File: src/rtl/alu_pkg.sv
// Shared definitions for the 8-bit ALU: datapath width, operation encoding
// and the registered output bundle.
package alu_pkg;

    localparam int unsigned WIDTH  = 8;
    localparam int unsigned SEL_W  = 3;

    // Operation select encoding; all eight codes are defined.
    typedef enum logic [SEL_W-1:0] {
        OP_ADD = 3'd0,
        OP_SUB = 3'd1,
        OP_AND = 3'd2,
        OP_OR  = 3'd3,
        OP_XOR = 3'd4,
        OP_NOT = 3'd5,
        OP_SHL = 3'd6,
        OP_SHR = 3'd7
    } op_e;

    // Result plus status flags, as held in the output register.
    typedef struct packed {
        logic [WIDTH-1:0] result;
        logic             zero;
        logic             carry;
        logic             overf;
    } alu_out_t;

endpackage

File: src/rtl/alu_addsub.sv
// Combinational 8-bit adder/subtractor. Subtraction is a + ~b + 1.
// Ports:
//   a, b   - operands
//   sub    - 1 selects subtraction
//   sum    - 8-bit wrapped result
//   cout   - raw carry-out (for subtraction, borrow = ~cout)
//   ovf    - signed two's-complement overflow
module alu_addsub
    import alu_pkg::*;
(
    input  logic [WIDTH-1:0] a,
    input  logic [WIDTH-1:0] b,
    input  logic             sub,
    output logic [WIDTH-1:0] sum,
    output logic             cout,
    output logic             ovf
);

    logic [WIDTH-1:0] b_eff;
    logic [WIDTH:0]   sum_ext;

    // Invert b and inject the +1 through the carry-in for subtraction.
    always_comb begin
        b_eff   = sub ? ~b : b;
        sum_ext = {1'b0, a} + {1'b0, b_eff} + (WIDTH+1)'(sub);
        sum     = sum_ext[WIDTH-1:0];
        cout    = sum_ext[WIDTH];
        // Same-sign effective operands producing a different-sign sum.
        ovf     = (a[WIDTH-1] == b_eff[WIDTH-1]) && (sum[WIDTH-1] != a[WIDTH-1]);
    end

endmodule

File: src/rtl/alu_8bit.sv
// Registered 8-bit ALU with zero/carry/overflow flags and one cycle latency.
// Ports:
//   clk    - clock, all updates on rising edge
//   reset  - synchronous active-high, clears all outputs
//   inA    - operand A
//   inB    - operand B
//   sel    - operation select (see alu_pkg::op_e)
//   result - registered result
//   zero   - registered, result == 0 for computed results
//   carry  - registered carry / borrow / shift-out
//   overF  - registered signed overflow
module alu_8bit
    import alu_pkg::*;
(
    input  logic             clk,
    input  logic             reset,
    input  logic [WIDTH-1:0] inA,
    input  logic [WIDTH-1:0] inB,
    input  logic [SEL_W-1:0] sel,
    output logic [WIDTH-1:0] result,
    output logic             zero,
    output logic             carry,
    output logic             overF
);

    op_e              op;
    logic [WIDTH-1:0] as_sum;
    logic             as_cout;
    logic             as_ovf;
    alu_out_t         nxt;
    alu_out_t         q;

    assign op = op_e'(sel);

    alu_addsub u_addsub (
        .a    (inA),
        .b    (inB),
        .sub  (op == OP_SUB),
        .sum  (as_sum),
        .cout (as_cout),
        .ovf  (as_ovf)
    );

    // Operation mux and flag generation.
    always_comb begin
        nxt = '0;
        unique case (op)
            OP_ADD: begin
                nxt.result = as_sum;
                nxt.carry  = as_cout;
                nxt.overf  = as_ovf;
            end
            OP_SUB: begin
                nxt.result = as_sum;
                nxt.carry  = ~as_cout;
                nxt.overf  = as_ovf;
            end
            OP_AND: nxt.result = inA & inB;
            OP_OR:  nxt.result = inA | inB;
            OP_XOR: nxt.result = inA ^ inB;
            OP_NOT: nxt.result = ~inA;
            OP_SHL: begin
                nxt.result = {inA[WIDTH-2:0], 1'b0};
                nxt.carry  = inA[WIDTH-1];
            end
            OP_SHR: begin
                nxt.result = {1'b0, inA[WIDTH-1:1]};
                nxt.carry  = inA[0];
            end
            default: ;
        endcase
        nxt.zero = (nxt.result == '0);
    end

    // Output register; reset forces all-zero including the zero flag.
    always_ff @(posedge clk) begin
        if (reset) begin
            q <= '0;
        end else begin
            q <= nxt;
        end
    end

    assign result = q.result;
    assign zero   = q.zero;
    assign carry  = q.carry;
    assign overF  = q.overf;

endmodule

File: config.mk
export PLATFORM = asap7
export DESIGN_NAME = alu_8bit
export DESIGN_NICKNAME = d
export VERILOG_FILES = /design/src/rtl/alu_pkg.sv /design/src/rtl/alu_addsub.sv /design/src/rtl/alu_8bit.sv
export SDC_FILE = /design/constraint.sdc
export NUM_CORES = 1
export LEC_CHECK = 0
export BUFFER_PORTS_ARGS = -buffer_cell BUFx2_ASAP7_75t_R
export CAP_MARGIN = 20
export CORE_MARGIN = 1.2
export CORE_UTILIZATION = 39
export CORNER = TC
export CTS_CLUSTER_SIZE = 20
export DETAILED_ROUTE_END_ITERATION = 7
export GPL_ROUTABILITY_DRIVEN = 0
export PLACE_DENSITY = 0.61
export RECOVER_POWER = 25
export SYNTH_ARGS = -nofsm -noshare
export SYNTH_HDL_FRONTEND = slang
export SYNTH_SLANG_ARGS = --single-unit
File: constraint.sdc
# times in ps, capacitances in fF
create_clock -name clk -period 620 [get_ports clk]
set_clock_uncertainty 10 [all_clocks]
set_input_delay 155 -clock clk [delete_from_list [all_inputs] [get_ports clk]]
set_output_delay 155 -clock clk [all_outputs]
set_load 0.5 [all_outputs]
==> results of run 1 <==
## routing by layer
layer  vias up  GRT usage (%)  part of all wire, %
M5           2          1.658                  3.2
M2        1306          13.79                   39
M4          21          1.307                  8.6
M3         130          12.64                   49
M6           0              0                    0
M7           -              0                    0
M1         987              -                    -
## synthesized netlist by cell type, types with 3 or more instances
library cell  number
OR4x1              5
OA21x2            18
NOR3x1             3
AOI211x1           6
AOI21x1            4
AND3x1            16
INVx1             35
NAND2x1           15
OAI21x1            4
DFFHQNx1          11
XOR2x2             4
AO31x2             3
AO22x1             5
AO21x1            22
OA31x2             4
AND4x1             6
AO221x1            3
AND2x2             7
NOR2x1            11
OA211x2            7
OR3x1             16
BUFx2             19
AOI221x1           4
XNOR2x2           14
## state kept, by name (all words and copies together) (netlist names)
register and count:
carry 1, overF 1, result 8, zero 1
## how the worst min path moves through the flow
stage | from | end | depth (start not counted)
CTS | reset | carry | 2
floorplan | reset | carry | 2
finish | reset | carry | 2
detailed placement | reset | carry | 2
global route | reset | carry | 2
global placement | reset | carry | 2
## cell type report
class	instances	share of cell area [%]
Clock buffer	4	0.8957
Inverter	35	4.702
Multi-Input combinational cell	196	70.17
Sequential cell	11	9.852
Tap cell	62	5.553
Timing Repair Buffer	38	8.822
## logic make-up after synthesis
family          Yosys count
flops                    11
compound gates           89
simple gates             86
fa+ha+maj                 3
xor+xnor                 18
buf+inv                  57
## power by group through the flow
stage / sequential, mW / clock (mW) / combinational (mW)
after floorplan: 0.0248 / 0 / 0.0487
after global routing: 0.0241 / 0.0137 / 0.0603
after CTS: 0.0241 / 0.0131 / 0.0575
after detailed placement: 0.0249 / 0 / 0.0574
after global placement: 0.0249 / 0 / 0.0572
final: 0.0241 / 0.0129 / 0.0575
## critical path, delay by kind of cell
| family | cells | cell delay, ps |
|---|---|---|
| and+or+nand+nor | 6 | 152 |
| AOI/OAI and AO/OA | 3 | 113 |
| buffers and inverters | 2 | 52 |
| xor gates and xnor gates | 1 | 42 |
| adders and majority gates | 1 | 31 |
==> flow_metrics.py, run 1 <==
metrics = {
    "status": {
        "outcome": "finished, final reports clean",
    },
    "clock_tree": {
        "htreeDepth": 1,
        "cts_hold_buf": 0,
        "post_cts_resized": 0,
        "cts_inserted_buffers": 3,
        "cts_buffer_depth": 2,
        "clkSinkCount": 11,
        "cts_tree": "done",
        "cts_setup_buffers": 0,
        "root_buffer": "BUFx2",
        "clkSlewWorstSetupHoldPaths_ps": 19,
    },
    "pwr": {
        "power.switching_uw": 36.43,
        "ir_drop_uv": 751.3,
        "p_leak_nw": 22.82,
        "p_per_area_nw_per_um2": 2902,
        "seq_power_share_pct": 25.5,
        "clockPowerShare_pct": 13.6,
        "comb_power_share_pct": 60.8,
        "p_int_uw": 58.01,
        "swShare_pct": 38.57,
        "finalPower_uw": 94.47,
    },
    "placed_design": {
        "place_area_um2": 32.27,
        "port-buffer-count": 31,
        "dp_slack_ps": 41.98,
        "dp_cells": 342,
        "hpwl_um": 480,
    },
    "run": {
        "max_cap_viol_count": 0,
    },
    "sta": {
        "rsz0062_at_grt": "no",
        "fin_hold_ws_ps": 135.5,
        "hold_violations": 0,
        "fin_crit_ps": 529.6,
        "setup_violations": 0,
        "final.setup.tns_ps": 0,
        "fin_ws_ps": 90.37,
        "clock.fmax_mhz": 1888,
        "maxSlewViolCount": 0,
        "worstMarginPinSlew_ps": 92.61,
        "min_period_over_period_pct": 85.42,
        "slew_headroom_pct": 71.06,
    },
    "global_route": {
        "grt_overflow_total": 0,
        "grt_pass1_vias": 2207,
        "grt_max_degree": 36,
        "grt_first_pass_wirelength_mm": 1.000,
        "grt_util_all_layers_pct": 6.097,
    },
    "cells_and_area": {
        "fin_nets": 307,
        "fin_cells": 346,
        "regArea_um2": 3.208,
        "multiInputGateArea_um2": 22.85,
        "layout_common_cells": "INVx1 (35), BUFx2 (35), AO21x1 (22)",
        "final_util_pct": 45.30,
        "fillCellCount": 398,
        "fin_area_um2": 32.56,
        "diodes": 0,
        "area_delta_synth_final_pct": 11.15,
        "drive_gt1_share_pct": 38.73,
    },
    "worst_setup_path": {
        "startpoint_type": "primary input",
        "crit_start": "sel[1]",
        "worstPathCellList": "BUFx2 -> NOR2x2 -> NAND2x1 -> XNOR2x2 -> FAx1 -> INVx1 -> OA21x2 -> OA33x2 -> AOI211x1 -> NOR3x1 -> OR4x1 -> NAND3x1 -> AND4x2",
        "critPathCapture": "zero",
        "critPathRequiredTime_ps": 637,
        "critPathCaptureType": "flop",
        "cp_max_fo": 6,
        "critPathSlowestCell": "OR4x1",
        "slowest_delay_ps": 44,
        "worstPathArrival_ps": 547,
        "setup.worst_path.class": "in2reg",
    },
    "route": {
        "drt-total-wl_um": 627,
        "wl_m2_um": 245,
        "drt_iter0_drc": 53,
        "ant_nets": 0,
        "vias": 2446,
        "dr.pass1.iters": 4,
        "m4WireLength_um": 54,
        "drc": 0,
        "wl_per_cell_um": 1.812,
        "vias_per_cell": 7.069,
        "wl_m3_um": 306,
    },
    "logic_synthesis": {
        "synth_fp_nets": 286,
        "synth.top_cell.area_share_pct": 10.95,
        "netlist_top_cells_area": "DFFHQNx1 (11%), XNOR2x2 (7.7%), AO21x1 (6.6%)",
        "syn_area_per_cell_um2": 0.1110,
        "ys_ff_latch": 11,
        "synth_xor_area_share_pct": 9.856,
        "yosys.area.top_type": "DFFHQNx1",
        "yosysUniqueCellTypes": 39,
        "synthAdderAreaFrac_pct": 1.593,
        "synthesis.area_um2": 29.29,
        "yosysSeqAreaShare_pct": 10.95,
        "synth_comb_area_leader": "compound AO/OA/AOI/OAI gates",
        "synth-simple-area-share_pct": 27.87,
        "async_reset_ff_share_pct": 0,
        "ys_warn_count": 1,
        "synth_compound_area_share_pct": 38.68,
        "synth_ff_type": "DFFHQNx1",
        "synthCells": 264,
    },
    "floorplan": {
        "dieArea_um2": 122.5,
        "core-area_um2": 71.86,
        "die_h_um": 11.07,
        "start_util_pct": 40.76,
        "fp-row-count": 31,
        "ios": 32,
        "die-width_um": 11.07,
    },
    "worst_hold_path": {
        "hp-class": "in2reg",
    },
}
Note: power is estimated with default switching activity, not from simulation.
==> run 2: changes to the inputs <==
CTS_BUF_LIST = BUFx16f_ASAP7_75t_R   (was unset)
MAX_ROUTING_LAYER = M5   (was unset)
==> flow_metrics.py, run 2 (synthesis results as in run 1) <==
metrics = {
    "worst_setup_path": {
        "critPathSlowestCell": "OR4x1",
        "worstPathArrival_ps": 549,
        "critPathRequiredTime_ps": 630,
        "worstPathCellList": "BUFx2 -> NOR2x2 -> NAND2x1 -> XNOR2x2 -> FAx1 -> INVx1 -> OA21x2 -> OA33x2 -> AOI211x1 -> NOR3x1 -> OR4x1 -> NAND3x1 -> AND4x2",
        "cp_max_fo": 6,
        "slowest_delay_ps": 44,
        "setup.worst_path.class": "in2reg",
        "startpoint_type": "primary input",
        "crit_start": "sel[1]",
        "critPathCaptureType": "flop",
    },
    "floorplan": {
        "start_util_pct": 40.76,
        "die-width_um": 11.07,
        "ios": 32,
        "fp-row-count": 31,
        "dieArea_um2": 122.5,
        "core-area_um2": 71.86,
        "die_h_um": 11.07,
    },
    "worst_hold_path": {
        "hp-class": "in2reg",
        "min_from": "reset",
    },
    "sta": {
        "fin_ws_ps": 80.51,
        "rsz0062_at_grt": "no",
        "worstMarginPinSlew_ps": 92.68,
        "fin_crit_ps": 539.5,
        "slew_headroom_pct": 71.04,
        "clock.fmax_mhz": 1854,
        "final.setup.tns_ps": 0,
        "hold_violations": 0,
        "min_period_over_period_pct": 87.01,
        "setup_violations": 0,
        "maxSlewViolCount": 0,
    },
    "pwr": {
        "p_leak_nw": 24.11,
        "p_per_area_nw_per_um2": 3758,
        "ir_drop_uv": 1548,
    },
    "clock_tree": {
        "cts_buffer_depth": 2,
        "cts_setup_buffers": 0,
        "cts_tree": "done",
        "post_cts_resized": 0,
        "root_buffer": "BUFx16f",
        "cts_inserted_buffers": 3,
        "clkSlewWorstSetupHoldPaths_ps": 8,
        "cts_hold_buf": 0,
        "clkSinkCount": 11,
        "htreeDepth": 1,
    },
    "cells_and_area": {
        "regArea_um2": 3.208,
        "drive_gt1_share_pct": 38.38,
        "multiInputGateArea_um2": 22.85,
        "layout_common_cells": "INVx1 (36), BUFx2 (31), AO21x1 (22)",
        "final_common_cell": "INVx1",
        "largest_reg_flops": 8,
        "diodes": 0,
        "fin_nets": 307,
        "final_util_pct": 46.30,
        "area_delta_synth_final_pct": 13.59,
        "fillCellCount": 393,
    },
    "global_route": {
        "grt_util_all_layers_pct": 7.848,
        "grt_pass1_vias": 2159,
        "grt_max_degree": 36,
        "grt_first_pass_wirelength_um": 996,
        "grt_overflow_total": 0,
    },
    "route": {
        "vias": 2468,
        "ant_nets": 0,
        "drt-total-wl_um": 627,
        "wl_per_cell_um": 1.812,
        "vias_per_cell": 7.133,
        "dr.pass1.iters": 4,
        "drc": 0,
        "drt_iter0_drc": 30,
    },
    "placed_design": {
        "port-buffer-count": 31,
        "hpwl_um": 480.6,
        "dp_slack_ps": 40.91,
    },
    "run": {
        "max_cap_viol_count": 0,
    },
    "status": {
        "outcome": "finished, final reports clean",
    },
}
==> run 2: cell count changes in the layout (fill, tap and decap cells not counted), sizes merged <==
cell,previous run,this run
BUF,42,41
INV,35,36
==> run 2: report_power, final <==
part	internal [mW]	leakage, nW	switching (mW)	total (mW)
clock	0.0336	1.56	0.00938	0.0430
combinational	0.0279	20.1	0.0297	0.0575
sequential	0.0240	2.48	0.000478	0.0245
total	0.0855	24.1	0.0395	0.125
==> run 2: cell type report <==
type | count | share of cell area, %
Clock buffer | 3 | 2.892
Clock inverter | 1 | 0.1315
Inverter | 35 | 4.601
Multi-Input combinational cell | 196 | 68.67
Sequential cell | 11 | 9.641
Tap cell | 62 | 5.434
Timing Repair Buffer | 38 | 8.633
==> run 2: worst paths after layout <==
path | end | slack (ps) | depth (start not counted)
max | zero | 81 | 13
min | carry | 143 | 2
==> run 2: per-layer routing <==
metal	share of wire (%)	wire, um	GRT usage, %	vias up
M7	0	0	-	-
M6	0	0	-	0
M5	1.6	10	0.9814	0
M4	7.5	47	1.078	18
M3	51	321	13.06	122
M2	39	247	13.76	1341
M1	-	-	-	987
==> run 2: per-stage QoR <==
stage | cell area [um^2] | hold WS, ps | power (mW) | instances
3_3_place_gp | 32.27 | 179.2 | 0.08205 | 342
4_1_cts | 33.27 | 142.9 | 0.1253 | 346
6_report | 33.27 | 143.0 | 0.1250 | 346
5_1_grt | 33.27 | 145.5 | 0.1289 | 346
3_5_place_dp | 32.27 | 180.0 | 0.08230 | 342
2_1_floorplan | 29.29 | 175.9 | 0.07358 | 264
==> run 2: critical path: cells and delay by family <==
family	cells	cell delay, ps
AO/OA/AOI/OAI	3	114
adder cells (fa/ha/maj)	1	31
AND/OR/NAND/NOR	6	153
buffers and inverters	2	52
XOR/XNOR	1	42
==> run 3: changes to the inputs <==
CTS_BUF_LIST = BUFx8_ASAP7_75t_R   (was BUFx16f_ASAP7_75t_R)
SLEW_MARGIN = 5   (was unset)
==> flow_metrics.py, run 3 (synthesis results as in run 1) <==
metrics = {
    "route": {
        "drt-total-wl_um": 625,
        "drt_iter0_drc": 31,
        "wl_m3_um": 320,
        "dr.pass1.iters": 3,
        "m4WireLength_um": 44,
        "vias": 2439,
        "wl_m2_um": 249,
        "vias_per_cell": 7.049,
        "drc": 0,
        "wl_per_cell_um": 1.806,
        "ant_nets": 0,
    },
    "worst_hold_path": {
        "hold_depth": 2,
        "min_from": "reset",
        "hp-class": "in2reg",
        "holdPathEnd": "carry",
    },
    "sta": {
        "fin_ws_ps": 90.37,
        "clock.fmax_mhz": 1888,
        "hold_violations": 0,
        "setup_violations": 0,
        "rsz0062_at_grt": "no",
        "min_period_over_period_pct": 85.42,
        "slew_headroom_pct": 71.30,
        "maxSlewViolCount": 0,
        "final.setup.tns_ps": 0,
        "fin_hold_ws_ps": 134.4,
        "fin_crit_ps": 529.6,
        "worstMarginPinSlew_ps": 91.84,
    },
    "cells_and_area": {
        "drive_gt1_share_pct": 38.38,
        "fillCellCount": 389,
        "diodes": 0,
        "final_common_cell": "INVx1",
        "layout_common_cells": "INVx1 (36), BUFx2 (31), AO21x1 (22)",
        "fin_cells": 346,
        "largest_reg_flops": 8,
        "area_delta_synth_final_pct": 12.10,
        "fin_nets": 307,
    },
    "worst_setup_path": {
        "critPathSlowestCell": "OR4x1",
        "cp_max_fo": 6,
        "startpoint_type": "primary input",
        "worstPathCellList": "BUFx2 -> NOR2x2 -> NAND2x1 -> XNOR2x2 -> FAx1 -> INVx1 -> OA21x2 -> OA33x2 -> AOI211x1 -> NOR3x1 -> OR4x1 -> NAND3x1 -> AND4x2",
        "setup.worst_path.class": "in2reg",
        "critPathRequiredTime_ps": 640,
        "critPathCaptureType": "flop",
        "slowest_delay_ps": 44,
        "worstPathArrival_ps": 550,
    },
    "clock_tree": {
        "cts_hold_buf": 0,
        "root_buffer": "BUFx8",
        "cts_tree": "done",
        "post_cts_resized": 0,
        "cts_inserted_buffers": 3,
        "clkSlewWorstSetupHoldPaths_ps": 11,
        "clkSinkCount": 11,
        "cts_setup_buffers": 0,
        "htreeDepth": 1,
        "cts_buffer_depth": 2,
    },
    "floorplan": {
        "core-area_um2": 71.86,
        "ios": 32,
        "fp-row-count": 31,
        "die_h_um": 11.07,
        "die-width_um": 11.07,
        "dieArea_um2": 122.5,
        "start_util_pct": 40.76,
    },
    "pwr": {
        "p_leak_nw": 23.29,
        "p_per_area_nw_per_um2": 3213,
        "ir_drop_uv": 935.2,
        "finalPower_uw": 105.5,
    },
    "placed_design": {
        "dp_cells": 342,
        "hpwl_um": 480.6,
        "dp_slack_ps": 40.91,
        "port-buffer-count": 31,
    },
    "global_route": {
        "grt_max_degree": 36,
        "grt_overflow_total": 0,
        "grt_pass1_vias": 2156,
        "grt_util_all_layers_pct": 7.818,
        "grt_first_pass_wirelength_um": 994,
    },
    "run": {
        "max_cap_viol_count": 0,
    },
    "status": {
        "outcome": "finished, final reports clean",
    },
}
run 3: cell count changes in the layout (fill, tap and decap cells not counted):
| cell | delta |
|---|---|
| BUFx16f | -3 |
| BUFx8 | +3 |
run 3: report_power, final:
group          total [mW]  internal, mW  switching (mW)
Sequential         0.0243        0.0239        0.000473
Combinational      0.0575        0.0279          0.0296
Clock              0.0236        0.0166         0.00702
run 3: how the worst max path moves through the flow:
stage / startpoint / to / cells after the start
after global placement: sel[1] / zero / 13
final: sel[1] / zero / 13
after CTS: sel[1] / zero / 13
after global routing: sel[1] / zero / 13
after floorplan: sel[2] / zero / 14
after detailed placement: sel[1] / zero / 13
run 3: through the flow:
step	instance area, um^2	utilization (%)
floorplan	29.29	-
global placement	32.27	44.90
detailed placement	32.27	44.90
CTS	32.83	45.69
global route	32.83	45.69
finish	32.83	45.69
run 3: layout make-up:
type                            count  area [um^2]  share of cell area (%)
Tap cell                           62        1.808                   5.506
Inverter                           35        1.531                   4.663
Clock inverter                      1      0.04374                  0.1332
Clock buffer                        3       0.5249                   1.599
Sequential cell                    11        3.208                   9.769
Multi-Input combinational cell    196        22.85                   69.58
Timing Repair Buffer               38        2.872                   8.748
run 3: metal layers:
layer	GRT usage (%)	share of wire [%]	vias up
M6	-	0	0
M4	0.7843	7.0	15
M2	13.76	40	1322
M1	-	-	987
M5	1.184	1.8	0
M7	-	0	-
M3	13.04	51	115
run 3: critical path: cells and delay by family:
| family | cells | cell delay, ps |
|---|---|---|
| buf+inv | 2 | 52 |
| simple gates | 6 | 153 |
| fa+ha+maj | 1 | 31 |
| xor+xnor | 1 | 42 |
| compound gates | 3 | 114 |
